<file path="config.mk">
export PLATFORM = ihp-sg13g2
export DESIGN_NAME = alu_arbiter
export DESIGN_NICKNAME = d
export VERILOG_FILES = /design/src/rtl/alu_arbiter.sv
export SDC_FILE = /design/constraint.sdc
export NUM_CORES = 1
export LEC_CHECK = 0
export ABC_AREA = 1
export BUFFER_PORTS_ARGS = -buffer_cell sg13g2_buf_2
export CORE_MARGIN = 20
export CORE_UTILIZATION = 40
export CTS_BUF_LIST = sg13g2_buf_4
export CTS_CLUSTER_DIAMETER = 40
export CTS_CLUSTER_SIZE = 4
export DETAILED_ROUTE_END_ITERATION = 8
export PLACE_DENSITY = 0.9
export SKIP_CTS_REPAIR_TIMING = 1
export SLEW_MARGIN = 20
export SYNTH_ARGS = -nofsm -noshare
export SYNTH_HDL_FRONTEND = slang
export SYNTH_SLANG_ARGS = --single-unit
</file>
<file path="constraint.sdc">
create_clock -name clk -period 3 [get_ports clk]
set_clock_uncertainty 0.1 [all_clocks]
set_input_delay 0.6 -clock clk [delete_from_list [all_inputs] [get_ports clk]]
set_output_delay 0.6 -clock clk [all_outputs]
set_load 0.005 [all_outputs]
</file>
<file path="src/rtl/alu_arbiter.sv">
// Two-requester arbiter in front of a shared alu32 with a registered response slot and eflags register.
// Define ALU_ARB_ROUND_ROBIN_EN for round-robin contention handling; otherwise requester 0 has fixed priority.
module alu_arbiter #(
    parameter logic [31:0] FLAGS_RESET = 32'h0000_0002
) (
    input  logic        clk,
    input  logic        reset,
    input  logic        req0_valid,
    output logic        req0_ready,
    input  logic [2:0]  req0_op,
    input  logic [31:0] req0_a,
    input  logic [31:0] req0_b,
    input  logic        req1_valid,
    output logic        req1_ready,
    input  logic [2:0]  req1_op,
    input  logic [31:0] req1_a,
    input  logic [31:0] req1_b,
    output logic [2:0]  alu_op,
    output logic [31:0] alu_a,
    output logic [31:0] alu_b,
    output logic        alu_cf_fwd,
    output logic        alu_af_fwd,
    input  logic [31:0] alu_out,
    input  logic [31:0] alu_flags,
    output logic        rsp_valid,
    output logic        rsp_id,
    output logic [31:0] rsp_result,
    output logic [31:0] rsp_flags,
    input  logic        rsp_ready,
    output logic [31:0] eflags
);

    typedef enum logic [2:0] {
        OP_ADD = 3'd0,
        OP_OR  = 3'd1,
        OP_NOT = 3'd2,
        OP_DAA = 3'd3,
        OP_AND = 3'd4,
        OP_CLD = 3'd5,
        OP_CMP = 3'd6,
        OP_STD = 3'd7
    } op_e;

    // CF, PF, AF, ZF, SF, OF for arithmetic/logic ops; DF alone for CLD/STD
    localparam logic [31:0] ARITH_MASK = 32'h0000_08D5;
    localparam logic [31:0] DF_MASK    = 32'h0000_0400;
    localparam logic [31:0] FIXED_ONE  = 32'h0000_0002;

    logic        rspValid_q, rspValid_d;
    logic        rspId_q, rspId_d;
    logic [31:0] rspResult_q, rspResult_d;
    logic [31:0] rspFlags_q, rspFlags_d;
    logic [31:0] eflags_q, eflags_d;
`ifdef ALU_ARB_ROUND_ROBIN_EN
    logic        rrPtr_q, rrPtr_d;
`endif

    logic        slotFree;
    logic        grant0, grant1, transfer;
    logic [31:0] flagMask;
    op_e         grantOp;

    assign slotFree = !rspValid_q || rsp_ready;

    always_comb begin
        grant0 = 1'b0;
        grant1 = 1'b0;
        if (!reset && slotFree) begin
            if (req0_valid && req1_valid) begin
`ifdef ALU_ARB_ROUND_ROBIN_EN
                grant0 = !rrPtr_q;
                grant1 = rrPtr_q;
`else
                grant0 = 1'b1;
`endif
            end else begin
                grant0 = req0_valid;
                grant1 = req1_valid;
            end
        end
    end

    assign transfer   = grant0 | grant1;
    assign req0_ready = grant0;
    assign req1_ready = grant1;

    assign alu_op     = grant1 ? req1_op : req0_op;
    assign alu_a      = grant1 ? req1_a  : req0_a;
    assign alu_b      = grant1 ? req1_b  : req0_b;
    assign alu_cf_fwd = eflags_q[0];
    assign alu_af_fwd = eflags_q[4];
    assign grantOp    = op_e'(alu_op);

    always_comb begin
        flagMask = 32'h0;
        case (grantOp)
            OP_ADD, OP_OR, OP_DAA, OP_AND, OP_CMP: flagMask = ARITH_MASK;
            OP_CLD, OP_STD:                        flagMask = DF_MASK;
            default:                               flagMask = 32'h0;
        endcase
    end

    // A new transfer reloads the slot even while the old response drains, keeping full throughput
    always_comb begin
        rspValid_d  = rspValid_q;
        rspId_d     = rspId_q;
        rspResult_d = rspResult_q;
        rspFlags_d  = rspFlags_q;
        eflags_d    = eflags_q;
        if (transfer) begin
            rspValid_d  = 1'b1;
            rspId_d     = grant1;
            rspResult_d = alu_out;
            rspFlags_d  = alu_flags;
            eflags_d    = (eflags_q & ~flagMask) | (alu_flags & flagMask) | FIXED_ONE;
        end else if (rsp_ready) begin
            rspValid_d  = 1'b0;
        end
    end

`ifdef ALU_ARB_ROUND_ROBIN_EN
    assign rrPtr_d = transfer ? !grant1 : rrPtr_q;
`endif

    always_ff @(posedge clk) begin
        if (reset) begin
            rspValid_q  <= 1'b0;
            rspId_q     <= 1'b0;
            rspResult_q <= 32'h0;
            rspFlags_q  <= 32'h0;
            eflags_q    <= FLAGS_RESET;
`ifdef ALU_ARB_ROUND_ROBIN_EN
            rrPtr_q     <= 1'b0;
`endif
        end else begin
            rspValid_q  <= rspValid_d;
            rspId_q     <= rspId_d;
            rspResult_q <= rspResult_d;
            rspFlags_q  <= rspFlags_d;
            eflags_q    <= eflags_d;
`ifdef ALU_ARB_ROUND_ROBIN_EN
            rrPtr_q     <= rrPtr_d;
`endif
        end
    end

    assign rsp_valid  = rspValid_q;
    assign rsp_id     = rspId_q;
    assign rsp_result = rspResult_q;
    assign rsp_flags  = rspFlags_q;
    assign eflags     = eflags_q | FIXED_ONE;

endmodule
</file>
==> impl_results.md, run 1 <==
* Result of the run: finished, violations left
* Violated checks: fanout limit
* Clk root buf: sg13g2_buf_4
* Post-route minimum period at 2.500 ns
* Chip height at 175.1 um
* Hold Path Class: register to register
* Data arrival time of the critical path at 1.80 ns
* RSZ-0062 raised after global routing: false
* Max Cap Violations at 0
* Clock Latency Late Sink at 0.27 ns
* Hold_sp: rsp_flags[15]
* Residual DRC at 0
* Worst Path Max Fanout at 8
* Area of the mapped netlist at 7305 um2
* Fraction of final layout cells with drive strength greater than 1 at 42.13%
* Maximum frequency from static timing analysis at 0.3999 GHz
* Start point of the critical path: req0_valid
* Least-Margin Pin Slew at 0.3155 ns
* End of the worst register-to-register path: eflags_q[11]
* End point of the worst hold path: rsp_flags[15]
* Overall via count from detail_route at 4,558
* PD cells at 202.2 nW/um2
* Fraction of the yosys area taken by sequential cells at 48.96%
* HPWL after DPL at 24.57 mm
* RR Startpoint: rsp_valid
* Flops & latches, synth at 73
* Mapped Avg Cell Area at 16.20 um2
* Leading area contributor after synthesis: sg13g2_dfrbpq_1
* First-pass iteration count of the detailed router at 4
* Startpoint class of the critical path: input port
* Most frequent cell after synthesis: sg13g2_dfrbpq_1
* Residual antenna-violating net count after detailed routing at 0
* Register area at 3576 um2
* Worst reg-to-reg path cell count at 11
* Number of clock sinks at 73
* Filler cell count in the final layout at 949
* # H-tree levels at 4
* Largest net degree at the start of global routing at 17
* Critical path depth at 8
* Total global routing overflow at 0
* Final Non-Filler Cells at 902
* Pins over their slew limit at 0
* Crit path capture type: output pin
* Antenna diode count at 0
* Final setup vio count at 0
* Core outline area at 17,840 um2
* Number of antenna violations at the first check in global routing at 0
* Wire length on Metal2 at 14.45 mm
* Area Growth Syn to Fin at 54.42%
* Leakage power at 0.4843 uW
* Metal4 Routed Length at 936 um
* Wire length of the first global-routing pass at 38.88 mm
* Final clock period utilization by the worst path at 83.34%
* Cell class contributing the biggest share of worst-path delay: buffers and inverters
* Cell at the slowest stage of the critical path: sg13g2_nand4_1
* Clock input transition at the sequential cells of the worst setup and hold paths at 0.04 ns
* Wire per inst at 30.56 um
* Final core utilization at 63.21%
* Maximum number of buffers from clock root to sink at 2
* Largest voltage drop on the vdd net at 2.336 mV
* Global Route Usage Sum at 11.77%
* Clock buffers created by TritonCTS at 17
* RePlAce Congestion at 0.6898
* Most instantiated flip-flop cell in the synthesis netlist: sg13g2_dfrbpq_1
* Vias per std cell at 5.053
* Area of combinational cells with multiple inputs at 2847 um2
* Overall die width at 175.1 um
* Cell types occupying the most area after synthesis: sg13g2_dfrbpq_1, sg13g2_mux2_1, sg13g2_a21oi_1, sg13g2_o21ai_1, sg13g2_inv_1
* Yosys Warn Count at 1
* Count of routing violations after the opening detailed-route iteration at 222
* Starting density of the core at 40.94%
* Relative max-transition margin at 87.42%
* Fraction of post-synthesis cell area in the top cell type by area at 48.96%
* Worst path required time at 2.30 ns
* Placed cell count at 878
* Pins over their fanout limit at 1
* Vias in the first global route at 4,772
* Routed length on Metal3 at 11.86 mm
* CP max stage delay at 0.26 ns
* Total number of placement rows at 35
* Synthesized instance count at 451
* CTS tree: built
* Post-layout net count at 1,100
* Boundary Pins at 372
* Quantity of I/O buffers inserted on ports at 346
* Worst reg-to-reg setup slack at 1.15 ns
* Routed WL at 27.57 mm
* Hold Violations, Final at 0
* Leading post-synthesis cells by instance count: sg13g2_dfrbpq_1, sg13g2_inv_1, sg13g2_a21oi_1
* Cell Chain, Critical Path: buf_2 > inv_1 > nand4_1 > buf_2 > buf_1 > buf_1 > mux2_1 > buf_2
* Hold-critical path depth at 2
* Startpoint-to-endpoint class of the critical path: input port to output pin
* Worst Path Buf+Inv at 6
* Tapcell count at 0
* Most frequent cell on the critical path: sg13g2_buf_2
* Floorplan die area at 30,670 um2
* Setup total negative slack at 0 ns
* Count of different cell masters after synthesis at 23
==> cells by family after synthesis <==
group,share of synthesized area [%]
compound gates,16.67
buf+inv,11.87
flops,48.96
mux,15.90
simple gates,6.408
other cells,0.1987
==> cell usage in the layout (no fill, tap or decap) <==
master,synthesis,layout
sg13g2_a21oi_1,66,66
sg13g2_a21oi_2,2,2
sg13g2_and2_1,2,2
sg13g2_buf_1,42,41
sg13g2_buf_2,14,348
sg13g2_buf_4,2,17
sg13g2_dfrbpq_1,73,73
sg13g2_inv_1,70,77
sg13g2_inv_2,1,1
sg13g2_inv_8,1,1
sg13g2_mux2_1,64,64
sg13g2_nand2_1,14,14
sg13g2_nand2_2,5,5
sg13g2_nand2b_1,1,1
sg13g2_nand2b_2,6,6
sg13g2_nand3_1,7,7
sg13g2_nand4_1,5,5
sg13g2_nor2_1,1,1
sg13g2_nor2b_1,6,6
sg13g2_nor3_1,2,2
sg13g2_o21ai_1,65,65
sg13g2_tiehi,1,74
sg13g2_tielo,1,24
==> state kept, by name, indices dropped and copies added (netlist names) <==
| signal | count |
|---|---|
| rsp_flags | 32 |
| rsp_result | 32 |
| eflags_q | 7 |
| rsp_valid | 1 |
| rsp_id | 1 |
==> metrics by stage <==
step / hold WS [ns] / setup WS (ns) / total power [uW] / cell area [um2]
3_3_place_gp: 0.1738 / 0.5906 / 1834 / 11000
3_5_place_dp: 0.1787 / 0.5032 / 1852 / 11000
5_1_grt: 0.2078 / 0.3838 / 2378 / 11280
2_1_floorplan: 0.1734 / 0.9453 / 1611 / 8002
4_1_cts: 0.1917 / 0.4927 / 2294 / 11280
6_report: 0.1920 / 0.4997 / 2281 / 11280
==> cell type report <==
type | count | area share, %
clock buffer | 17 | 2.188
clock inverter | 7 | 0.3378
inverter | 72 | 3.603
multi-input combinational | 246 | 25.24
sequential | 73 | 31.70
tie | 98 | 6.305
timing repair buffer | 389 | 30.63
==> report_power, final <==
group	switching [uW]	internal, uW	total (uW)
clock	225	213	438
sequential	24.3	1400	1430
combinational	199	216	415
==> worst max-delay path by stage <==
| stage | slack [ns] | endpoint |
|---|---|---|
| 6_report | 0.50 | alu_b[14] |
| 5_1_grt | 0.38 | alu_b[14] |
| 4_1_cts | 0.49 | alu_b[14] |
| 3_5_place_dp | 0.50 | alu_b[14] |
| 3_3_place_gp | 0.59 | alu_b[16] |
| 2_1_floorplan | 0.95 | alu_a[13] |
==> routing by layer <==
metal	global-route usage, %	share of wire [%]
Metal5	0.5264	1.2
Metal4	0.5756	3.4
Metal3	18.02	43
Metal2	29.31	52
==> worst reg2reg max path, stage delays in order, from the launching register on <==
cell and delay, ns:
sg13g2_dfrbpq_1 0.21, sg13g2_nand2_1 0.06, sg13g2_nand4_1 0.23, sg13g2_buf_2 0.19
sg13g2_buf_1 0.17, sg13g2_inv_2 0.05, sg13g2_nand2_1 0.05, sg13g2_nand2_1 0.05
sg13g2_nand3_1 0.27, sg13g2_nand2_2 0.21, sg13g2_nand2b_2 0.07, sg13g2_nor2b_1 0.08
Power figures use the tool's default switching activity.
==> run 2, diff against run 1 <==
CORE_UTILIZATION = 38   (was 40)
clock period = 2.19 ns   (was 3 ns; I/O delays follow)
==> run 2 against run 1 <==
The flow still finishes with violations (fanout limit); register-to-register slack lost 0.56 ns; sequential cell count is the same; routed wire length fell by 1.9%; setup slack got worse by 0.33 ns; via count down 1.6%; utilization is 1.2 points lower; global-route usage is 0.74 points lower; sequential share of layout area down 0.19 points; hold slack got worse by 0.0057 ns; cell area up 0.61%; clock-buffer cell count did not move; die area grew 4.0%.
==> impl_results.md, run 2 (synthesized netlist as in run 1, its figures left out) <==
* Result of the run: finished, violations left
* Violated checks: fanout limit
* Final core utilization at 62.05% (-1.2 points)
* Starting density of the core at 39.94% (-0.99 points)
* Post-layout net count at 1,107 (+0.64%)
* Floorplan die area at 31,910 um2 (+4.0%)
* Number of clock sinks at 73 (unchanged)
* Hold-critical path depth at 2 (unchanged)
* Routed WL at 27.04 mm (-1.9%)
* P_sw at 616.7 uW (+38%)
* CTS tree: built
* Most common cell after layout, fill and taps aside: sg13g2_buf_2
* HPWL after DPL at 24.02 mm (-2.3%)
* Quantity of I/O buffers inserted on ports at 346 (unchanged)
* Placement Setup Slack at 0.1775 ns (-0.3256 ns)
* RePlAce Congestion at 0.6949 (+0.74%)
* Area Growth Syn to Fin at 55.37%
* Largest voltage drop on the vdd net at 5.902 mV (+150%)
* Chip height at 178.6 um (+2.0%)
* End point of the worst hold path: rsp_result[13]
* Tapcell count at 0 (unchanged)
* Clk root buf: sg13g2_buf_4
* Worst-case hold slack at 0.1863 ns (-0.005705 ns)
* Pins over their fanout limit at 1 (unchanged)
* Fraction of power consumed by sequential logic at 62.4% (-0.2 points)
* Least-Margin Pin Slew at 0.6218 ns (+0.3063 ns)
* Cell area after layout at 11,350 um2 (+0.61%)
* Worst path required time at 1.65 ns (-0.65 ns)
* Post-route minimum period at 2.023 ns
* Hold Path Class: register to register
* Max Cap Violations at 0 (unchanged)
* Maximum number of buffers from clock root to sink at 2 (unchanged)
* Antenna diode count at 0 (unchanged)
* Clock buffers created by TritonCTS at 17 (unchanged)
* Number of antenna violations at the first check in global routing at 0 (unchanged)
* Highest-count cells in the layout ignoring fill and taps: sg13g2_buf_2, sg13g2_inv_1, sg13g2_tiehi
* Filler cell count in the final layout at 962 (+1.4%)
* Wire per inst at 29.74 um (-2.7%)
* Worst reg-to-reg setup slack at 0.59 ns (-0.56 ns)
* Vias per std cell at 4.935 (-2.3%)
* Largest net degree at the start of global routing at 17 (unchanged)
* Total global routing overflow at 0 (unchanged)
* Pins over their slew limit at 0 (unchanged)
* End of the worst register-to-register path: eflags_q[11]
* First-pass iteration count of the detailed router at 4 (unchanged)
* Fraction of final layout cells with drive strength greater than 1 at 42.02% (-0.10 points)
* Startpoint-to-endpoint class of the critical path: input port to output pin
* Setup total negative slack at 0 ns (unchanged)
* Clock Latency Late Sink at 0.28 ns (about the same)
* Final setup vio count at 0 (unchanged)
* Final WS setup at 0.1671 ns (-0.3326 ns)
* Worst Path Max Fanout at 7 (-1)
* Wire length of the first global-routing pass at 36.98 mm (-4.9%)
* # H-tree levels at 4 (unchanged)
* Hold_sp: rsp_result[13]
* Startpoint class of the critical path: input port
* Comb power frac at 18.0% (-0.2 points)
* Maximum frequency from static timing analysis at 0.4943 GHz
* Switch share at 19.69% (+0.074 points)
* Relative max-transition margin at 75.20% (-12 points)
* Clock input transition at the sequential cells of the worst setup and hold paths at 0.04 ns (about the same)
* Total number of placement rows at 35 (unchanged)
* Count of routing violations after the opening detailed-route iteration at 238 (+7.2%)
* Residual antenna-violating net count after detailed routing at 0 (unchanged)
* Overall via count from detail_route at 4,486 (-1.6%)
* Final clock period utilization by the worst path at 92.37%
* Residual DRC at 0 (unchanged)
* Leakage power at 0.5125 uW (+5.8%)
* Worst reg-to-reg path cell count at 11 (unchanged)
* PD cells at 276.0 nW/um2 (+36%)
* Area of combinational cells with multiple inputs at 2847 um2 (unchanged)
* Data arrival time of the critical path at 1.48 ns (-0.32 ns)
* Share of total power in the clock network at 19.5% (+0.3 points)
* RR Startpoint: rsp_valid
* Boundary Pins at 372 (unchanged)
* RSZ-0062 raised after global routing: false
* Global Route Usage Sum at 11.03% (-0.74 points)
* Hold Violations, Final at 0 (unchanged)
* Internal power summed over all cells at 2515 uW (+37%)
* Register area at 3576 um2 (unchanged)
* Vias in the first global route at 4,539 (-4.9%)
* Crit path capture type: output pin
* Overall die width at 178.6 um (+2.0%)
* Instance area after placement at 11,060 um2 (+0.63%)
* Core outline area at 18,290 um2 (+2.5%)
## run 2: cell count changes in the layout (fill, tap and decap cells not counted)
cell	change
sg13g2_buf_8	+1
sg13g2_buf_2	+1
sg13g2_buf_1	+5
## run 2: worst max-delay path: stages
cell            delay (ns)
sg13g2_buf_2          0.07
sg13g2_inv_1          0.09
sg13g2_nand4_1        0.17
sg13g2_buf_8          0.12
sg13g2_buf_1          0.13
sg13g2_buf_1          0.20
sg13g2_mux2_1         0.18
sg13g2_buf_2          0.09
## run 2: power by group through the flow
stage / clock network, uW / logic, uW / registers [uW]
after floorplan: 0 / 233 / 1970
after global placement: 0 / 545 / 1970
after detailed placement: 0 / 558 / 1980
after CTS: 629 / 561 / 1960
after global routing: 684 / 615 / 1960
final: 612 / 564 / 1960
## run 2: worst max-delay path by stage
stage                     from        end  slack [ns]  cells after the start
finish              req0_valid  alu_b[21]        0.17                      8
global route        req0_valid  alu_b[21]        0.09                      8
detailed placement  req0_valid  alu_b[21]        0.18                      8
CTS                 req0_valid  alu_b[21]        0.17                      8
global placement    req0_valid   alu_a[1]        0.25                      8
floorplan                reset  alu_a[13]        0.46                      7
## run 2: area by class of cell
type,instances,area share [%]
inverter,72,3.581
clock inverter,7,0.3357
sequential,73,31.51
timing repair buffer,396,31.05
tie,98,6.267
multi-input combinational,246,25.08
clock buffer,17,2.174
## run 2: per-layer routing
layer	GRT usage (%)	vias up	routed length, um
Metal1	-	2343	-
Metal2	27.32	2002	14320
Metal3	16.74	127	11380
Metal4	0.8017	14	993
Metal5	0.5254	-	345
## run 2: stage by stage
step | total power, uW | instances
5_1_grt | 3261 | 909
3_5_place_dp | 2536 | 885
4_1_cts | 3147 | 909
2_1_floorplan | 2207 | 547
6_report | 3132 | 909
3_3_place_gp | 2517 | 885
==> run 3, diff against run 2 <==
CORE_UTILIZATION = 40   (was 38)
clock period = 2.2 ns   (was 2.19 ns; I/O delays follow)
==> run 3 against run 2 <==
The run still ends with fanout limit unresolved; setup slack improved by 0.079 ns; final cell count decreased by 0.33%; first-iteration DRC count decreased by 26%; utilization increased by 1.7 points; critical endpoint is now alu_a[28]; largest cell class unchanged.
==> impl_results.md, run 3 (synthesized netlist as in run 1, its figures left out) <==
* Wire per inst at 29.85 um (+0.36%)
* Maximum number of buffers from clock root to sink at 2 (unchanged)
* RR Startpoint: rsp_valid
* Startpoint-to-endpoint class of the critical path: input port to output pin
* Wire length on Metal2 at 14.34 mm (+0.13%)
* Core outline area at 17,840 um2 (-2.4%)
* Filler cell count in the final layout at 953 (-0.94%)
* Largest net degree at the start of global routing at 17 (unchanged)
* Vias in the first global route at 4,607 (+1.5%)
* Boundary Pins at 372 (unchanged)
* Max Cap Violations at 0 (unchanged)
* Area Growth Syn to Fin at 55.79%
* Violated checks: fanout limit
* Quantity of I/O buffers inserted on ports at 346 (unchanged)
* Largest voltage drop on the vdd net at 6.004 mV (+1.7%)
* Final setup vio count at 0 (unchanged)
* Total global routing overflow at 0 (unchanged)
* Cell area after layout at 11,380 um2 (+0.27%)
* Number of antenna violations at the first check in global routing at 0 (unchanged)
* Hold_sp: rsp_result[14]
* Clock Latency Late Sink at 0.27 ns (about the same)
* HPWL after DPL at 23.77 mm (-1.0%)
* Post-layout net count at 1,104 (-0.27%)
* Setup total negative slack at 0 ns (unchanged)
* Start point of the critical path: req0_valid
* Clock buffers created by TritonCTS at 17 (unchanged)
* Placement Setup Slack at 0.2509 ns (+0.07337 ns)
* RSZ-0062 raised after global routing: false
* Data arrival time of the critical path at 1.41 ns (-0.07 ns)
* # H-tree levels at 4 (unchanged)
* Clk root buf: sg13g2_buf_4
* First-pass iteration count of the detailed router at 4 (unchanged)
* CP max stage delay at 0.19 ns (about the same)
* Maximum frequency from static timing analysis at 0.5118 GHz
* Placed cell count at 882 (-0.34%)
* Overall via count from detail_route at 4,433 (-1.2%)
* Residual antenna-violating net count after detailed routing at 0 (unchanged)
* Crit path capture type: output pin
* Result of the run: finished, violations left
* Starting density of the core at 40.94% (+0.99 points)
* Floorplan die area at 30,670 um2 (-3.9%)
* Overall die width at 175.1 um (-2.0%)
* Cell class contributing the biggest share of worst-path delay: buffers and inverters
* Wire length of the first global-routing pass at 37.94 mm (+2.6%)
* Relative max-transition margin at 85.56% (+10 points)
* Final Non-Filler Cells at 906 (-0.33%)
* Highest-count cells in the layout ignoring fill and taps: sg13g2_buf_2, sg13g2_inv_1, sg13g2_tiehi
* Worst Path Max Fanout at 8 (+1)
* Routed WL at 27.05 mm (about the same)
* RePlAce Congestion at 0.7051 (+1.5%)
* Pins over their fanout limit at 1 (unchanged)
* PD cells at 275.7 nW/um2 (about the same)
* Cell Chain, Critical Path: buf_2 > inv_1 > nand4_1 > buf_4 > buf_2 > buf_2 > mux2_1 > buf_2
* Clock input transition at the sequential cells of the worst setup and hold paths at 0.04 ns (about the same)
* Most frequent cell on the critical path: sg13g2_buf_2
* Worst reg-to-reg setup slack at 0.60 ns (about the same)
* Final WS setup at 0.2463 ns (+0.07920 ns)
* Worst Path Buf+Inv at 6 (unchanged)
* Final clock period utilization by the worst path at 88.81%
* Post-route minimum period at 1.954 ns
* Tapcell count at 0 (unchanged)
* Register area at 3576 um2 (unchanged)
* Least-Margin Pin Slew at 0.3620 ns (-0.2598 ns)
* Cell at the slowest stage of the critical path: sg13g2_nand4_1
* Most common cell after layout, fill and taps aside: sg13g2_buf_2
* Final core utilization at 63.77% (+1.7 points)
* Leakage power at 0.4796 uW (-6.4%)
* Metal4 Routed Length at 606 um (-39%)
* Area of combinational cells with multiple inputs at 2847 um2 (unchanged)
* Fraction of final layout cells with drive strength greater than 1 at 43.27% (+1.2 points)
* Antenna diode count at 0 (unchanged)
* Vias per std cell at 4.893 (-0.85%)
* Residual DRC at 0 (unchanged)
* Total number of placement rows at 35 (unchanged)
* Global Route Usage Sum at 11.53% (+0.49 points)
* Pins over their slew limit at 0 (unchanged)
* CTS tree: built
* Hold Violations, Final at 0 (unchanged)
* Number of clock sinks at 73 (unchanged)
* Instance area after placement at 11,100 um2 (+0.28%)
* Chip height at 175.1 um (-2.0%)
* Worst path required time at 1.66 ns (about the same)
* Startpoint class of the critical path: input port
* Routed length on Metal3 at 11.99 mm (+5.4%)
* Count of routing violations after the opening detailed-route iteration at 175 (-26%)
* Hold Path Class: register to register
[run 3: changes by cell type in the layout (fill, tap and decap cells not counted)]
cell / change
sg13g2_buf_8: +2
sg13g2_buf_2: +7
sg13g2_buf_1: -13
sg13g2_buf_4: +1
[run 3: layout make-up]
type / instances / area share (%)
multi-input cells: 246 / 25.02
tie cells: 98 / 6.250
repair buffers: 393 / 31.23
clock buffers: 17 / 2.168
flip-flops and latches: 73 / 31.43
clock inverters: 7 / 0.3348
inverters: 72 / 3.571
[run 3: metal layers]
layer / global-route usage [%] / share of wire [%]
Metal5: 0.1717 / 0.39
Metal4: 0.3247 / 2.2
Metal2: 28.62 / 53
Metal3: 18.22 / 44
[run 3: worst min-delay path, stage by stage (launching register included)]
cell	delay (ns)
sg13g2_dfrbpq_1	0.18
sg13g2_inv_1	0.03
sg13g2_a21oi_1	0.05
[run 3: report_power, final]
part / switching [uW] / internal [uW]
logic: 269 / 305
clock network: 327 / 291
registers: 32.1 / 1910
[run 3: stage by stage]
| stage | power, uW | hold WS [ns] |
|---|---|---|
| after CTS | 3153 | 0.1907 |
| after global routing | 3268 | 0.2022 |
| after detailed placement | 2532 | 0.1778 |
| after floorplan | 2197 | 0.1734 |
| after global placement | 2512 | 0.1744 |
| final | 3137 | 0.1879 |
[run 3: final timing paths]
kind / end / cells after the start
worst min register to register: rsp_result[14] / 2
worst min-delay path: rsp_result[14] / 2
worst max register to register: eflags_q[6] / 12
worst max-delay path: alu_a[28] / 8
